## config.mk

```make
export PLATFORM = ihp-sg13g2
export DESIGN_NAME = alu_result_packer_flat
export DESIGN_NICKNAME = d
export VERILOG_FILES = /design/src/rtl/alu_result_packer_if.sv /design/src/rtl/alu_result_packer.sv /design/src/flat_wrapper.sv
export SDC_FILE = /design/constraint.sdc
export NUM_CORES = 1
export LEC_CHECK = 0
export BUFFER_PORTS_ARGS = -buffer_cell sg13g2_buf_2
export CAP_MARGIN = 0
export CORE_MARGIN = 22
export CORE_UTILIZATION = 50
export CTS_BUF_LIST = sg13g2_buf_8
export CTS_CLUSTER_SIZE = 5
export DETAILED_ROUTE_END_ITERATION = 10
export HOLD_SLACK_MARGIN = 0.1
export PLACE_DENSITY = 0.79
export SYNTH_ARGS = -nofsm -noshare
export SYNTH_HDL_FRONTEND = slang
export SYNTH_SLANG_ARGS = --single-unit
```

## constraint.sdc

```tcl
create_clock -name CLK -period 2.3 [get_ports CLK]
set_clock_uncertainty 0.1 [all_clocks]
set_input_delay 0 -clock CLK [delete_from_list [all_inputs] [get_ports CLK]]
set_output_delay 0 -clock CLK [all_outputs]
set_load 0.02 [all_outputs]
```

## src/rtl/alu_result_packer_if.sv

```systemverilog
// Byte-wide valid/ready link from the result packer into the TX FIFO write side.
// A byte moves on a rising edge where TX_VALID and TX_READY are both high; while TX_VALID is high and TX_READY is low, TX_DATA and TX_VALID hold.
interface alu_result_packer_if;
    logic [7:0] TX_DATA;
    logic       TX_VALID;
    logic       TX_READY;

    modport master (output TX_DATA, output TX_VALID, input TX_READY);
    modport slave  (input TX_DATA, input TX_VALID, output TX_READY);
endinterface

```

## src/rtl/alu_result_packer.sv

```systemverilog
// Captures the result of whichever ALU sub-unit fired and streams it LSB-first
// as bytes to the TX FIFO. The state sequence is IDLE -> CAPTURE -> SEND.
module alu_result_packer #(
    parameter int OUT_WIDTH   = 16,
    parameter int ARITH_WIDTH = 16,
    parameter int LOGIC_WIDTH = 8,
    parameter int CMP_WIDTH   = 8,
    parameter int SHIFT_WIDTH = 8
) (
    input  logic                   CLK,
    input  logic                   RST,
    input  logic [ARITH_WIDTH-1:0] Arith_OUT,
    input  logic                   Arith_Flag,
    input  logic [LOGIC_WIDTH-1:0] Logic_OUT,
    input  logic                   Logic_Flag,
    input  logic [CMP_WIDTH-1:0]   CMP_OUT,
    input  logic                   CMP_Flag,
    input  logic [SHIFT_WIDTH-1:0] SHIFT_OUT,
    input  logic                   SHIFT_Flag,
    output logic [OUT_WIDTH-1:0]   RES_OUT,
    output logic                   RES_VALID,
    alu_result_packer_if.master    tx,
    output logic                   BUSY,
    output logic                   DROP,
    output logic                   MULTI_ERR,
    output logic [1:0]             STATE_DBG
);
    localparam int NBYTES = OUT_WIDTH / 8;
    localparam int CW     = (NBYTES > 1) ? $clog2(NBYTES) : 1;

    typedef enum logic [1:0] {S_IDLE = 2'd0, S_CAPTURE = 2'd1, S_SEND = 2'd2} state_e;
    typedef enum logic [1:0] {U_ARITH = 2'd0, U_LOGIC = 2'd1, U_CMP = 2'd2, U_SHIFT = 2'd3} unit_e;

    state_e                 state_q, state_d;
    unit_e                  sel_q, sel_d;
    logic [OUT_WIDTH-1:0]   res_q, res_d;
    logic [OUT_WIDTH-1:0]   shreg_q, shreg_d;
    logic [CW-1:0]          cnt_q, cnt_d;
    logic                   res_valid_q, res_valid_d;
    logic                   drop_q, drop_d;
    logic                   multi_q, multi_d;
    logic                   any_flag;
    logic [2:0]             nflags;
    logic [OUT_WIDTH-1:0]   sel_word;

    assign any_flag = Arith_Flag | Logic_Flag | CMP_Flag | SHIFT_Flag;
    assign nflags   = {2'b00, Arith_Flag} + {2'b00, Logic_Flag}
                    + {2'b00, CMP_Flag} + {2'b00, SHIFT_Flag};

    // The unit was chosen a cycle earlier; its registered output is valid now.
    always_comb begin
        sel_word = '0;
        case (sel_q)
            U_ARITH: sel_word[ARITH_WIDTH-1:0] = Arith_OUT;
            U_LOGIC: sel_word[LOGIC_WIDTH-1:0] = Logic_OUT;
            U_CMP:   sel_word[CMP_WIDTH-1:0]   = CMP_OUT;
            default: sel_word[SHIFT_WIDTH-1:0] = SHIFT_OUT;
        endcase
    end

    always_comb begin
        state_d     = state_q;
        sel_d       = sel_q;
        res_d       = res_q;
        shreg_d     = shreg_q;
        cnt_d       = cnt_q;
        res_valid_d = 1'b0;
        drop_d      = 1'b0;
        multi_d     = 1'b0;
        case (state_q)
            S_IDLE: begin
                if (any_flag) begin
                    state_d = S_CAPTURE;
                    multi_d = (nflags > 3'd1);
                    if (Arith_Flag)      sel_d = U_ARITH;
                    else if (Logic_Flag) sel_d = U_LOGIC;
                    else if (CMP_Flag)   sel_d = U_CMP;
                    else                 sel_d = U_SHIFT;
                end
            end
            S_CAPTURE: begin
                drop_d      = any_flag;
                res_d       = sel_word;
                shreg_d     = sel_word;
                cnt_d       = '0;
                res_valid_d = 1'b1;
                state_d     = S_SEND;
            end
            S_SEND: begin
                drop_d = any_flag;
                if (tx.TX_READY) begin
                    shreg_d = shreg_q >> 8;
                    cnt_d   = cnt_q + 1'b1;
                    if (cnt_q == CW'(NBYTES - 1)) state_d = S_IDLE;
                end
            end
            default: state_d = S_IDLE;
        endcase
    end

    always_ff @(posedge CLK or negedge RST) begin
        if (!RST) begin
            state_q     <= S_IDLE;
            sel_q       <= U_ARITH;
            res_q       <= '0;
            shreg_q     <= '0;
            cnt_q       <= '0;
            res_valid_q <= 1'b0;
            drop_q      <= 1'b0;
            multi_q     <= 1'b0;
        end else begin
            state_q     <= state_d;
            sel_q       <= sel_d;
            res_q       <= res_d;
            shreg_q     <= shreg_d;
            cnt_q       <= cnt_d;
            res_valid_q <= res_valid_d;
            drop_q      <= drop_d;
            multi_q     <= multi_d;
        end
    end

    assign RES_OUT     = res_q;
    assign RES_VALID   = res_valid_q;
    assign tx.TX_DATA  = shreg_q[7:0];
    assign tx.TX_VALID = (state_q == S_SEND);
    assign BUSY        = (state_q != S_IDLE);
    assign DROP        = drop_q;
    assign MULTI_ERR   = multi_q;
    assign STATE_DBG   = state_q;
endmodule

```

## src/flat_wrapper.sv

```systemverilog
// flat-port wrapper written by rule: the top's interface ports become plain ports
module alu_result_packer_flat 
#(
    parameter int OUT_WIDTH   = 16,
    parameter int ARITH_WIDTH = 16,
    parameter int LOGIC_WIDTH = 8,
    parameter int CMP_WIDTH   = 8,
    parameter int SHIFT_WIDTH = 8
)
  (CLK, RST, Arith_OUT, Arith_Flag, Logic_OUT, Logic_Flag, CMP_OUT, CMP_Flag, SHIFT_OUT, SHIFT_Flag, RES_OUT, RES_VALID, BUSY, DROP, MULTI_ERR, STATE_DBG, tx_TX_DATA, tx_TX_VALID, tx_TX_READY);
  alu_result_packer_if tx_i ();
  input  logic CLK;
  input  logic RST;
  input  logic [ARITH_WIDTH-1:0] Arith_OUT;
  input  logic Arith_Flag;
  input  logic [LOGIC_WIDTH-1:0] Logic_OUT;
  input  logic Logic_Flag;
  input  logic [CMP_WIDTH-1:0] CMP_OUT;
  input  logic CMP_Flag;
  input  logic [SHIFT_WIDTH-1:0] SHIFT_OUT;
  input  logic SHIFT_Flag;
  output logic [OUT_WIDTH-1:0] RES_OUT;
  output logic RES_VALID;
  output logic BUSY;
  output logic DROP;
  output logic MULTI_ERR;
  output logic [1:0] STATE_DBG;
  output wire logic [$bits(tx_i.TX_DATA)-1:0] tx_TX_DATA;
  output wire logic [$bits(tx_i.TX_VALID)-1:0] tx_TX_VALID;
  input wire logic [$bits(tx_i.TX_READY)-1:0] tx_TX_READY;
  assign tx_TX_DATA = tx_i.TX_DATA;
  assign tx_TX_VALID = tx_i.TX_VALID;
  assign tx_i.TX_READY = tx_TX_READY;
  alu_result_packer #(.OUT_WIDTH(OUT_WIDTH), .ARITH_WIDTH(ARITH_WIDTH), .LOGIC_WIDTH(LOGIC_WIDTH), .CMP_WIDTH(CMP_WIDTH), .SHIFT_WIDTH(SHIFT_WIDTH)) u_core (.CLK(CLK), .RST(RST), .Arith_OUT(Arith_OUT), .Arith_Flag(Arith_Flag), .Logic_OUT(Logic_OUT), .Logic_Flag(Logic_Flag), .CMP_OUT(CMP_OUT), .CMP_Flag(CMP_Flag), .SHIFT_OUT(SHIFT_OUT), .SHIFT_Flag(SHIFT_Flag), .RES_OUT(RES_OUT), .RES_VALID(RES_VALID), .tx(tx_i), .BUSY(BUSY), .DROP(DROP), .MULTI_ERR(MULTI_ERR), .STATE_DBG(STATE_DBG));
endmodule
```

==> results.yml, run 1 <==
clock_tree:
  postCtsSetupBuffers: 0
  clockBufferDepth: 2
  cts_made_buffers: 9
  cts_root_buf: "buf_8"
  cts.sinks: 40
  worstSkewPairLatency_ps: 170
  hold_buffers: 24
  htreeDepth: 3
  cts_resized: 0
  tritoncts: "built"
  clkTransAtPathRegs_ps: 30
synth:
  yosysTopAreaCell: "dfrbpq_1"
  syn_inst: 198
  ys_types: 23
  synthDominantCellAreaShare_pct: 54.39
  syn_nets: 245
  synthTopCellsByArea: "dfrbpq_1 54%, mux4_1 8.5%, o21ai_1 7.3%"
  yosys.area_share.xor_xnor_pct: 0
  synthMuxAreaShare_pct: 8.460
  synth_area_um2: 3603
  synth.avg_cell_area_um2: 18.20
  yosys.area_share.simple_pct: 14.96
  synth_warnings: 1
  synth_comb_area_leader: "simple AND/OR/NAND/NOR gates"
  synth_compound_area_share_pct: 11.77
  synth-seq-cells: 40
  ys_seq_area_share_pct: 54.39
flow_run:
  maxCapViolations: 0
drt:
  num_vias: 1669
  wire_per_inst_um: 26.09
  dr.pass1.iters: 4
  drc: 0
  vias_per_cell: 5.454
  initialDrtViolationCount: 42
  ant_nets: 0
  wirelength_um: 7985
timing:
  setup_tns_ps: 0
  fin_ws_ps: 587.0
  slew_violations: 0
  rsz0062_at_grt: "no"
  fin_crit_sh_pct: 74.48
  min_period_ps: 1713
  hold_violations: 0
  timing.fmax_mhz: 583.8
  drv_fanout: 0
  slew_headroom_pct: 81.72
  finalSetupViolations: 0
  worst_pin_slew_ps: 458.2
outcome:
  status: "completed"
grt:
  grt_pass1_vias: 1822
  grt_pass1_wl_um: 12150
  antenna_found_initial: 0
  grt_max_degree: 9
  globalRoute.totalOverflow: 0
  grt_usage_pct: 6.868
layout:
  n_fill_cell: 341
  design_area_um2: 4821
  nNetsFinal: 355
  post_route_cells_drive_above_1_share_pct: 29.41
  utilization_pct: 68.62
  diodes: 0
  area_growth_pct: 33.79
pwr:
  power_density_nw_per_um2: 636.7
  vdd_drop_max_mv: 9.135
  p_leak_nw: 173.8
setup_path:
  critical_path_class: "reg2reg"
  crit_required_ps: 2240
  critical_path_peak_fanout: 8
  critPathArrivalTime_ps: 1660
  crit_path_max_incr_delay_ps: 400
  crit_top_cell: "dlygate4sd3_1"
  cp-end-kind: "flip-flop"
  crit_chain: "buf_1 -> nor2_1 -> o21ai_1 -> dlygate4sd3_1 -> a22oi_1 -> dlygate4sd3_1"
  critPathSlowestCell: "dlygate4sd3_1"
  start_kind: "flip-flop"
floorplanning:
  core-area_um2: 7025
  tap_cells: 0
  dieArea_um2: 16610
  start_util_pct: 51.29
  boundaryPins: 78
  die_w_um: 128.9
  rows: 22
  die_h_um: 128.9
placed_design:
  postPlaceCellArea_um2: 4217
  routabilityCongestion: 0.5252
  dp_slack_ps: 1022
  port_buffers: 77
  dp_hpwl_um: 6188
worst_hold_path:
  hold_path_class: "in2reg"
[state kept, by name, indices dropped and copies added (netlist names)]
name and cells:
u_core.DROP 1, u_core.MULTI_ERR 1, u_core.RES_OUT 16, u_core.RES_VALID 1, u_core.STATE_DBG 2, u_core.cnt_q 1, u_core.sel_q 2, u_core.shreg_q 16
[worst max-delay path: cells and delay by family, from the launching register on]
kind	cells	cell delay, ps
flip-flops	1	180
AO/OA/AOI/OAI	2	170
AND/OR/NAND/NOR	1	210
buffers and inverters	3	930
[synthesized netlist by cell type, drive strengths merged]
library cell,count
dfrbpq,40
inv,31
o21ai,29
buf,18
nand3,16
a22oi,10
nand2,9
nand3b,9
nor2b,9
mux4,8
and2,4
nor2,4
a21oi,3
a21o,2
nand2b,2
nor3,2
or2,2
[layout make-up]
type	instances	area, um2	area share (%)
multi-input cells	109	1268	26.31
clock buffers	9	212.3	4.403
flip-flops and latches	40	1960	40.65
repair buffers	117	1207	25.03
inverters	31	174.2	3.613
[power breakdown]
group,internal [W],switching (W)
sequential,0.00139,0.000136
combinational,0.000538,0.000551
clock,0.000287,0.000165
[placed cells by master, fill, tap and decap left out]
| cell | count |
|---|---|
| nand2b_1 | 1 |
| mux4_1 | 8 |
| nand3b_1 | 9 |
| nand2b_2 | 1 |
| nor2b_1 | 9 |
| nand3_1 | 16 |
| and2_1 | 4 |
| o21ai_1 | 29 |
| a21oi_1 | 3 |
| nor2_2 | 1 |
| nor2_1 | 3 |
| nor3_1 | 2 |
| buf_1 | 16 |
| nand2_2 | 1 |
| nand2_1 | 8 |
| inv_1 | 30 |
| inv_4 | 1 |
| buf_2 | 77 |
| dlygate4sd3_1 | 24 |
| buf_8 | 9 |
| a22oi_1 | 10 |
| dfrbpq_1 | 40 |
| or2_1 | 2 |
| a21o_1 | 2 |
[final timing paths]
| check | start | endpoint | slack, ps | cells after the start |
|---|---|---|---|---|
| hold reg to reg | u_core.RES_OUT[9] | u_core.RES_OUT[9] | 200 | 2 |
| hold / removal | Logic_OUT[3] | u_core.shreg_q[3] | 110 | 4 |
| min in group asynchronous | RST | u_core.RES_OUT[14] | 330 | 2 |
| setup / recovery | u_core.STATE_DBG[0] | u_core.sel_q[0] | 590 | 6 |
| max in group asynchronous | RST | u_core.RES_OUT[0] | 1240 | 4 |
| setup reg to reg | u_core.STATE_DBG[0] | u_core.sel_q[0] | 590 | 6 |
[metrics by stage]
step	power (W)	instances	hold slack, ps
floorplan	0.002271	198	-2.992
global placement	0.002535	273	78.75
detailed placement	0.002560	273	87.19
CTS	0.003090	306	100.4
global route	0.003230	306	114.3
finish	0.003069	306	105.6
[kinds of logic (layout without fill, tap and decap cells)]
group | after synthesis | count (layout)
AOI/OAI and AO/OA | 44 | 44
buffers and inverters | 49 | 157
DFF | 40 | 40
muxes | 8 | 8
and+or+nand+nor | 57 | 57
[per-layer routing]
layer   wire length (um)  GRT usage [%]  vias to the layer above
Metal3              3324          9.758                        4
Metal1                 -              -                      922
Metal4                23              0                        0
Metal5                 0              0                        -
Metal2              4636          18.90                      743
Note: power is estimated with default switching activity, not from simulation.
==> run 2, diff against run 1 <==
--- a/config.mk
+++ b/config.mk
@@ -8,12 +8,12 @@
 export BUFFER_PORTS_ARGS = -buffer_cell sg13g2_buf_2
 export CAP_MARGIN = 0
 export CORE_MARGIN = 22
-export CORE_UTILIZATION = 50
+export CORE_UTILIZATION = 47
 export CTS_BUF_LIST = sg13g2_buf_8
 export CTS_CLUSTER_SIZE = 5
 export DETAILED_ROUTE_END_ITERATION = 10
 export HOLD_SLACK_MARGIN = 0.1
-export PLACE_DENSITY = 0.79
+export PLACE_DENSITY = 0.77
 export SYNTH_ARGS = -nofsm -noshare
 export SYNTH_HDL_FRONTEND = slang
 export SYNTH_SLANG_ARGS = --single-unit
==> constraint.sdc (replaced) <==
create_clock -name CLK -period 1.5 [get_ports CLK]
set_clock_uncertainty 0.1 [all_clocks]
set_input_delay 0 -clock CLK [delete_from_list [all_inputs] [get_ports CLK]]
set_output_delay 0 -clock CLK [all_outputs]
set_load 0.02 [all_outputs]
==> run 2 against run 1 <==
Die area increased by 4.2%; via count grew 7.1%; wire length up 6.0%; maximum frequency grew 18%; clock-buffer cell count stayed put; cell count up 3.6%; core utilization up 0.060 points; largest power group unchanged.
==> results.yml, run 2 (same netlist as run 1, synthesis figures left out) <==
drt:
  ant_nets: 0
  wire_per_inst_um: 26.71
  vias_per_cell: 5.640
  wirelength_um: 8467
  initialDrtViolationCount: 73
  num_vias: 1788
  drc: 0
  dr.pass1.iters: 4
floorplanning:
  dieArea_um2: 17310
  die_w_um: 131.6
  core-area_um2: 7265
  die_h_um: 131.6
  tap_cells: 0
  rows: 22
  boundaryPins: 78
  start_util_pct: 49.60
timing:
  min_period_ps: 1450
  rsz0062_at_grt: "no"
  drv_fanout: 0
  slew_headroom_pct: 82.90
  timing.fmax_mhz: 689.8
  setup_tns_ps: 0
  finalSetupViolations: 0
  hold_violations: 0
  fin_crit_sh_pct: 96.65
  holdWs_ps: 109.6
  slew_violations: 0
  worst_pin_slew_ps: 428.7
clock_tree:
  worstSkewPairLatency_ps: 170
  cts.sinks: 40
  clkTransAtPathRegs_ps: 30
  cts_made_buffers: 9
  tritoncts: "built"
  cts_root_buf: "buf_8"
  htreeDepth: 3
  postCtsSetupBuffers: 0
  clockBufferDepth: 2
worst_hold_path:
  holdPathStages: 4
  hold_path_class: "in2reg"
setup_path:
  critPathArrivalTime_ps: 1400
  critical_path_class: "reg2reg"
  crit_required_ps: 1450
  critical_path_peak_fanout: 7
  cp-end-kind: "flip-flop"
  start_kind: "flip-flop"
  r2r_cells: 5
layout:
  mostFrequentLayoutCells: "79 x buf_2, 40 x dfrbpq_1, 31 x dlygate4sd3_1"
  diodes: 0
  nNetsFinal: 366
  n_fill_cell: 325
  post_route_cells_drive_above_1_share_pct: 29.65
  area_growth_pct: 38.47
  final_common_cell: "buf_2"
grt:
  grt_pass1_vias: 1902
  antenna_found_initial: 0
  grt_pass1_wl_um: 12700
  grt_usage_pct: 6.794
  globalRoute.totalOverflow: 0
  grt_max_degree: 9
placed_design:
  dp_hpwl_um: 6215
  routabilityCongestion: 0.5491
  port_buffers: 77
pwr:
  vdd_drop_max_mv: 7.318
  p_leak_nw: 186.3
  power_density_nw_per_um2: 962.7
outcome:
  status: "completed"
flow_run:
  maxCapViolations: 0
-- run 2: what timing repair did --
item | CTS | global route
hold endpoints to repair | 41 | 0
endpoints found under the setup margin | 0 | 7
resized for setup | 0 | 3
hold buffers | 32 | 0
-- run 2: per-stage QoR --
stage / std cells / utilization [%] / area (um2) / setup WS (ps) / power (W)
global placement: 276 / 58.42 / 4244 / 433.7 / 0.003890
global route: 317 / 68.68 / 4990 / 12.51 / 0.005027
detailed placement: 276 / 58.42 / 4244 / 413.8 / 0.003914
finish: 317 / 68.68 / 4990 / 50.25 / 0.004804
floorplan: 198 / - / 3603 / 571.3 / 0.003482
CTS: 317 / 68.53 / 4979 / 24.06 / 0.004799
-- run 2: worst max-delay path: stages (launching register included) --
cell	delay (ps)
dfrbpq_1	270
buf_4	200
mux4_1	240
dlygate4sd3_1	390
nand2_1	60
nand3_1	70
-- run 2: final timing paths --
path                              startpoint            endpoint  slack, ps
max reg2reg                  u_core.sel_q[0]   u_core.shreg_q[1]         50
min                             SHIFT_OUT[0]   u_core.shreg_q[0]        110
max                          u_core.sel_q[0]   u_core.shreg_q[1]         50
max in group asynchronous                RST   u_core.shreg_q[2]        500
min in group asynchronous                RST  u_core.RES_OUT[11]        340
min reg2reg                u_core.RES_OUT[4]   u_core.RES_OUT[4]        200
-- run 2: report_power, final --
part           internal [W]  switching (W)
Sequential          0.00213       0.000216
Clock              0.000439       0.000267
Combinational      0.000892       0.000855
Total               0.00347        0.00134
-- run 2: layout make-up --
cell class | count | area [um2] | area share [%]
inverters | 31 | 174.2 | 3.491
repair buffers | 128 | 1368 | 27.42
multi-input cells | 109 | 1276 | 25.56
flip-flops and latches | 40 | 1960 | 39.27
clock buffers | 9 | 212.3 | 4.255
-- run 2: layer usage --
| layer | track usage [%] | share of wire, % | wire [um] |
|---|---|---|---|
| Metal5 | 0 | 0 | 0 |
| Metal4 | 0 | 3.0 | 252 |
| Metal3 | 9.961 | 42 | 3530 |
| Metal2 | 18.26 | 55 | 4685 |
==> run 3, diff against run 2 <==
--- a/config.mk
+++ b/config.mk
@@ -13,7 +13,7 @@
 export CTS_CLUSTER_SIZE = 5
 export DETAILED_ROUTE_END_ITERATION = 10
 export HOLD_SLACK_MARGIN = 0.1
-export PLACE_DENSITY = 0.77
+export PLACE_DENSITY = 0.79
 export SYNTH_ARGS = -nofsm -noshare
 export SYNTH_HDL_FRONTEND = slang
 export SYNTH_SLANG_ARGS = --single-unit
==> run 3 against run 2 <==
Worst hold slack worse by 7.3 ps; combinational power down 3%; non-clock buffer count down 8; global-route usage about the same; clock power about the same; sequential cell count unchanged; clock-buffer cell count unchanged; setup slack better by 4.9 ps; critical path depth up 1; critical path type is now in2reg; largest power group unchanged.
==> results.yml, run 3 (same netlist as run 1, synthesis figures left out) <==
placed_design:
  routabilityCongestion: 0.5629
  dp_hpwl_um: 6187
  port_buffers: 77
  placed_cells: 276
layout:
  multi_input_area_um2: 1268
  diodes: 0
  nNetsFinal: 358
  instances_no_fill: 309
  n_fill_cell: 339
  final_common_cell: "buf_2"
  mostFrequentLayoutCells: "78 x buf_2, 39 x dfrbpq_1, 30 x inv_1"
  post_route_cells_drive_above_1_share_pct: 30.10
  area_growth_pct: 34.94
  layout.area.seq_um2: 1961
setup_path:
  start_kind: "input pin"
  cp-end-kind: "flip-flop"
  crit_required_ps: 1450
  ff2ff_setup_slack_ps: 130
  crit_top_cell: "dlygate4sd3_1"
  critPathArrivalTime_ps: 1400
  critical_path_class: "in2reg"
  crit_chain: "dlygate4sd3_1 -> buf_2 -> or2_1 -> dlygate4sd3_1 -> a22oi_1 -> dlygate4sd3_1"
  worst-path-buf-inv: 4
  rr_startpoint: "u_core.sel_q[0]"
  crit_path_max_incr_delay_ps: 380
  critPathTopFamily: "buffers and inverters"
  critPathSlowestCell: "dlygate4sd3_1"
  critical_path_peak_fanout: 5
  startpoint: "Logic_Flag"
floorplanning:
  dieArea_um2: 17310
  boundaryPins: 78
  tap_cells: 0
  die_h_um: 131.6
  start_util_pct: 49.60
  die_w_um: 131.6
  rows: 22
  core-area_um2: 7265
grt:
  grt_max_degree: 9
  grt_pass1_wl_um: 12620
  grt_usage_pct: 6.806
  globalRoute.totalOverflow: 0
  grt_pass1_vias: 1816
  antenna_found_initial: 0
clock_tree:
  htreeDepth: 3
  clkTransAtPathRegs_ps: 30
  tritoncts: "built"
  worstSkewPairLatency_ps: 170
  clockBufferDepth: 2
  cts_root_buf: "buf_8"
  postCtsSetupBuffers: 0
  cts.sinks: 40
  cts_made_buffers: 9
worst_hold_path:
  hold_path_class: "in2reg"
  hp-start: "Arith_OUT[5]"
drt:
  drc: 0
  initialDrtViolationCount: 154
  vias_per_cell: 5.608
  dr.pass1.iters: 4
  wirelength_um: 8329
  wire_per_inst_um: 26.95
  num_vias: 1733
  ant_nets: 0
pwr:
  vdd_drop_max_mv: 10.84
  power_density_nw_per_um2: 978.9
  p_leak_nw: 189.5
timing:
  min_period_ps: 1445
  slew_headroom_pct: 82.40
  slew_violations: 0
  worst_pin_slew_ps: 441.4
  fin_crit_sh_pct: 96.32
  setup_tns_ps: 0
  finalSetupViolations: 0
  timing.fmax_mhz: 692.1
  rsz0062_at_grt: "no"
  hold_violations: 0
  drv_fanout: 0
outcome:
  status: "completed"
flow_run:
  maxCapViolations: 0
## run 3: cell count changes in the layout (fill, tap and decap cells not counted), sizes merged
| cell | before | now |
|---|---|---|
| dlygate4sd2 | 1 | 0 |
| dlygate4sd3 | 31 | 24 |
## run 3: path summary, 6_finish.rpt
path | to | cells past startpoint
worst max-delay path | u_core.sel_q[1] | 6
worst min-delay path | u_core.RES_OUT[5] | 4
worst max register to register | u_core.shreg_q[7] | 5
worst min register to register | u_core.RES_OUT[4] | 2
max in group asynchronous | u_core.RES_OUT[5] | 4
min in group asynchronous | u_core.RES_OUT[10] | 2
## run 3: cell type report
| type | count | area share (%) |
|---|---|---|
| multi-input combinational | 109 | 26.08 |
| inverter | 31 | 3.582 |
| timing repair buffer | 120 | 25.63 |
| sequential | 40 | 40.34 |
| clock buffer | 9 | 4.366 |
## run 3: timing repair
item,4_1_cts,5_1_grt
endpoints found under the hold margin,35,0
gates resized for setup,0,2
hold buffers,25,0
setup endpoints to repair,0,7
## run 3: stage by stage
step	instance area, um2	setup WS [ps]	power [W]	util (%)	hold WS [ps]
final	4863	55.13	0.004760	66.93	102.3
after global routing	4863	36.95	0.005010	66.93	113.7
after CTS	4868	20.74	0.004774	67.01	101.2
after detailed placement	4248	334.1	0.003942	58.47	87.92
after global placement	4248	405.1	0.003901	58.47	86.37
after floorplan	3603	571.3	0.003482	-	-2.992
## run 3: worst min-delay path, stage by stage
cell,delay [ps]
buf_2,60
mux4_1,180
nand2_1,60
o21ai_1,40
## run 3: power breakdown
part	internal (W)	switching, W
clock	0.000440	0.000269
sequential	0.00214	0.000218
combinational	0.000841	0.000856
## run 3: layer usage
metal / GRT usage (%) / vias to the layer above / routed length (um)
Metal1: - / 930 / -
Metal2: 18.85 / 770 / 4673
Metal3: 9.556 / 33 / 3389
Metal4: 0 / 0 / 266
Metal5: 0 / - / 0
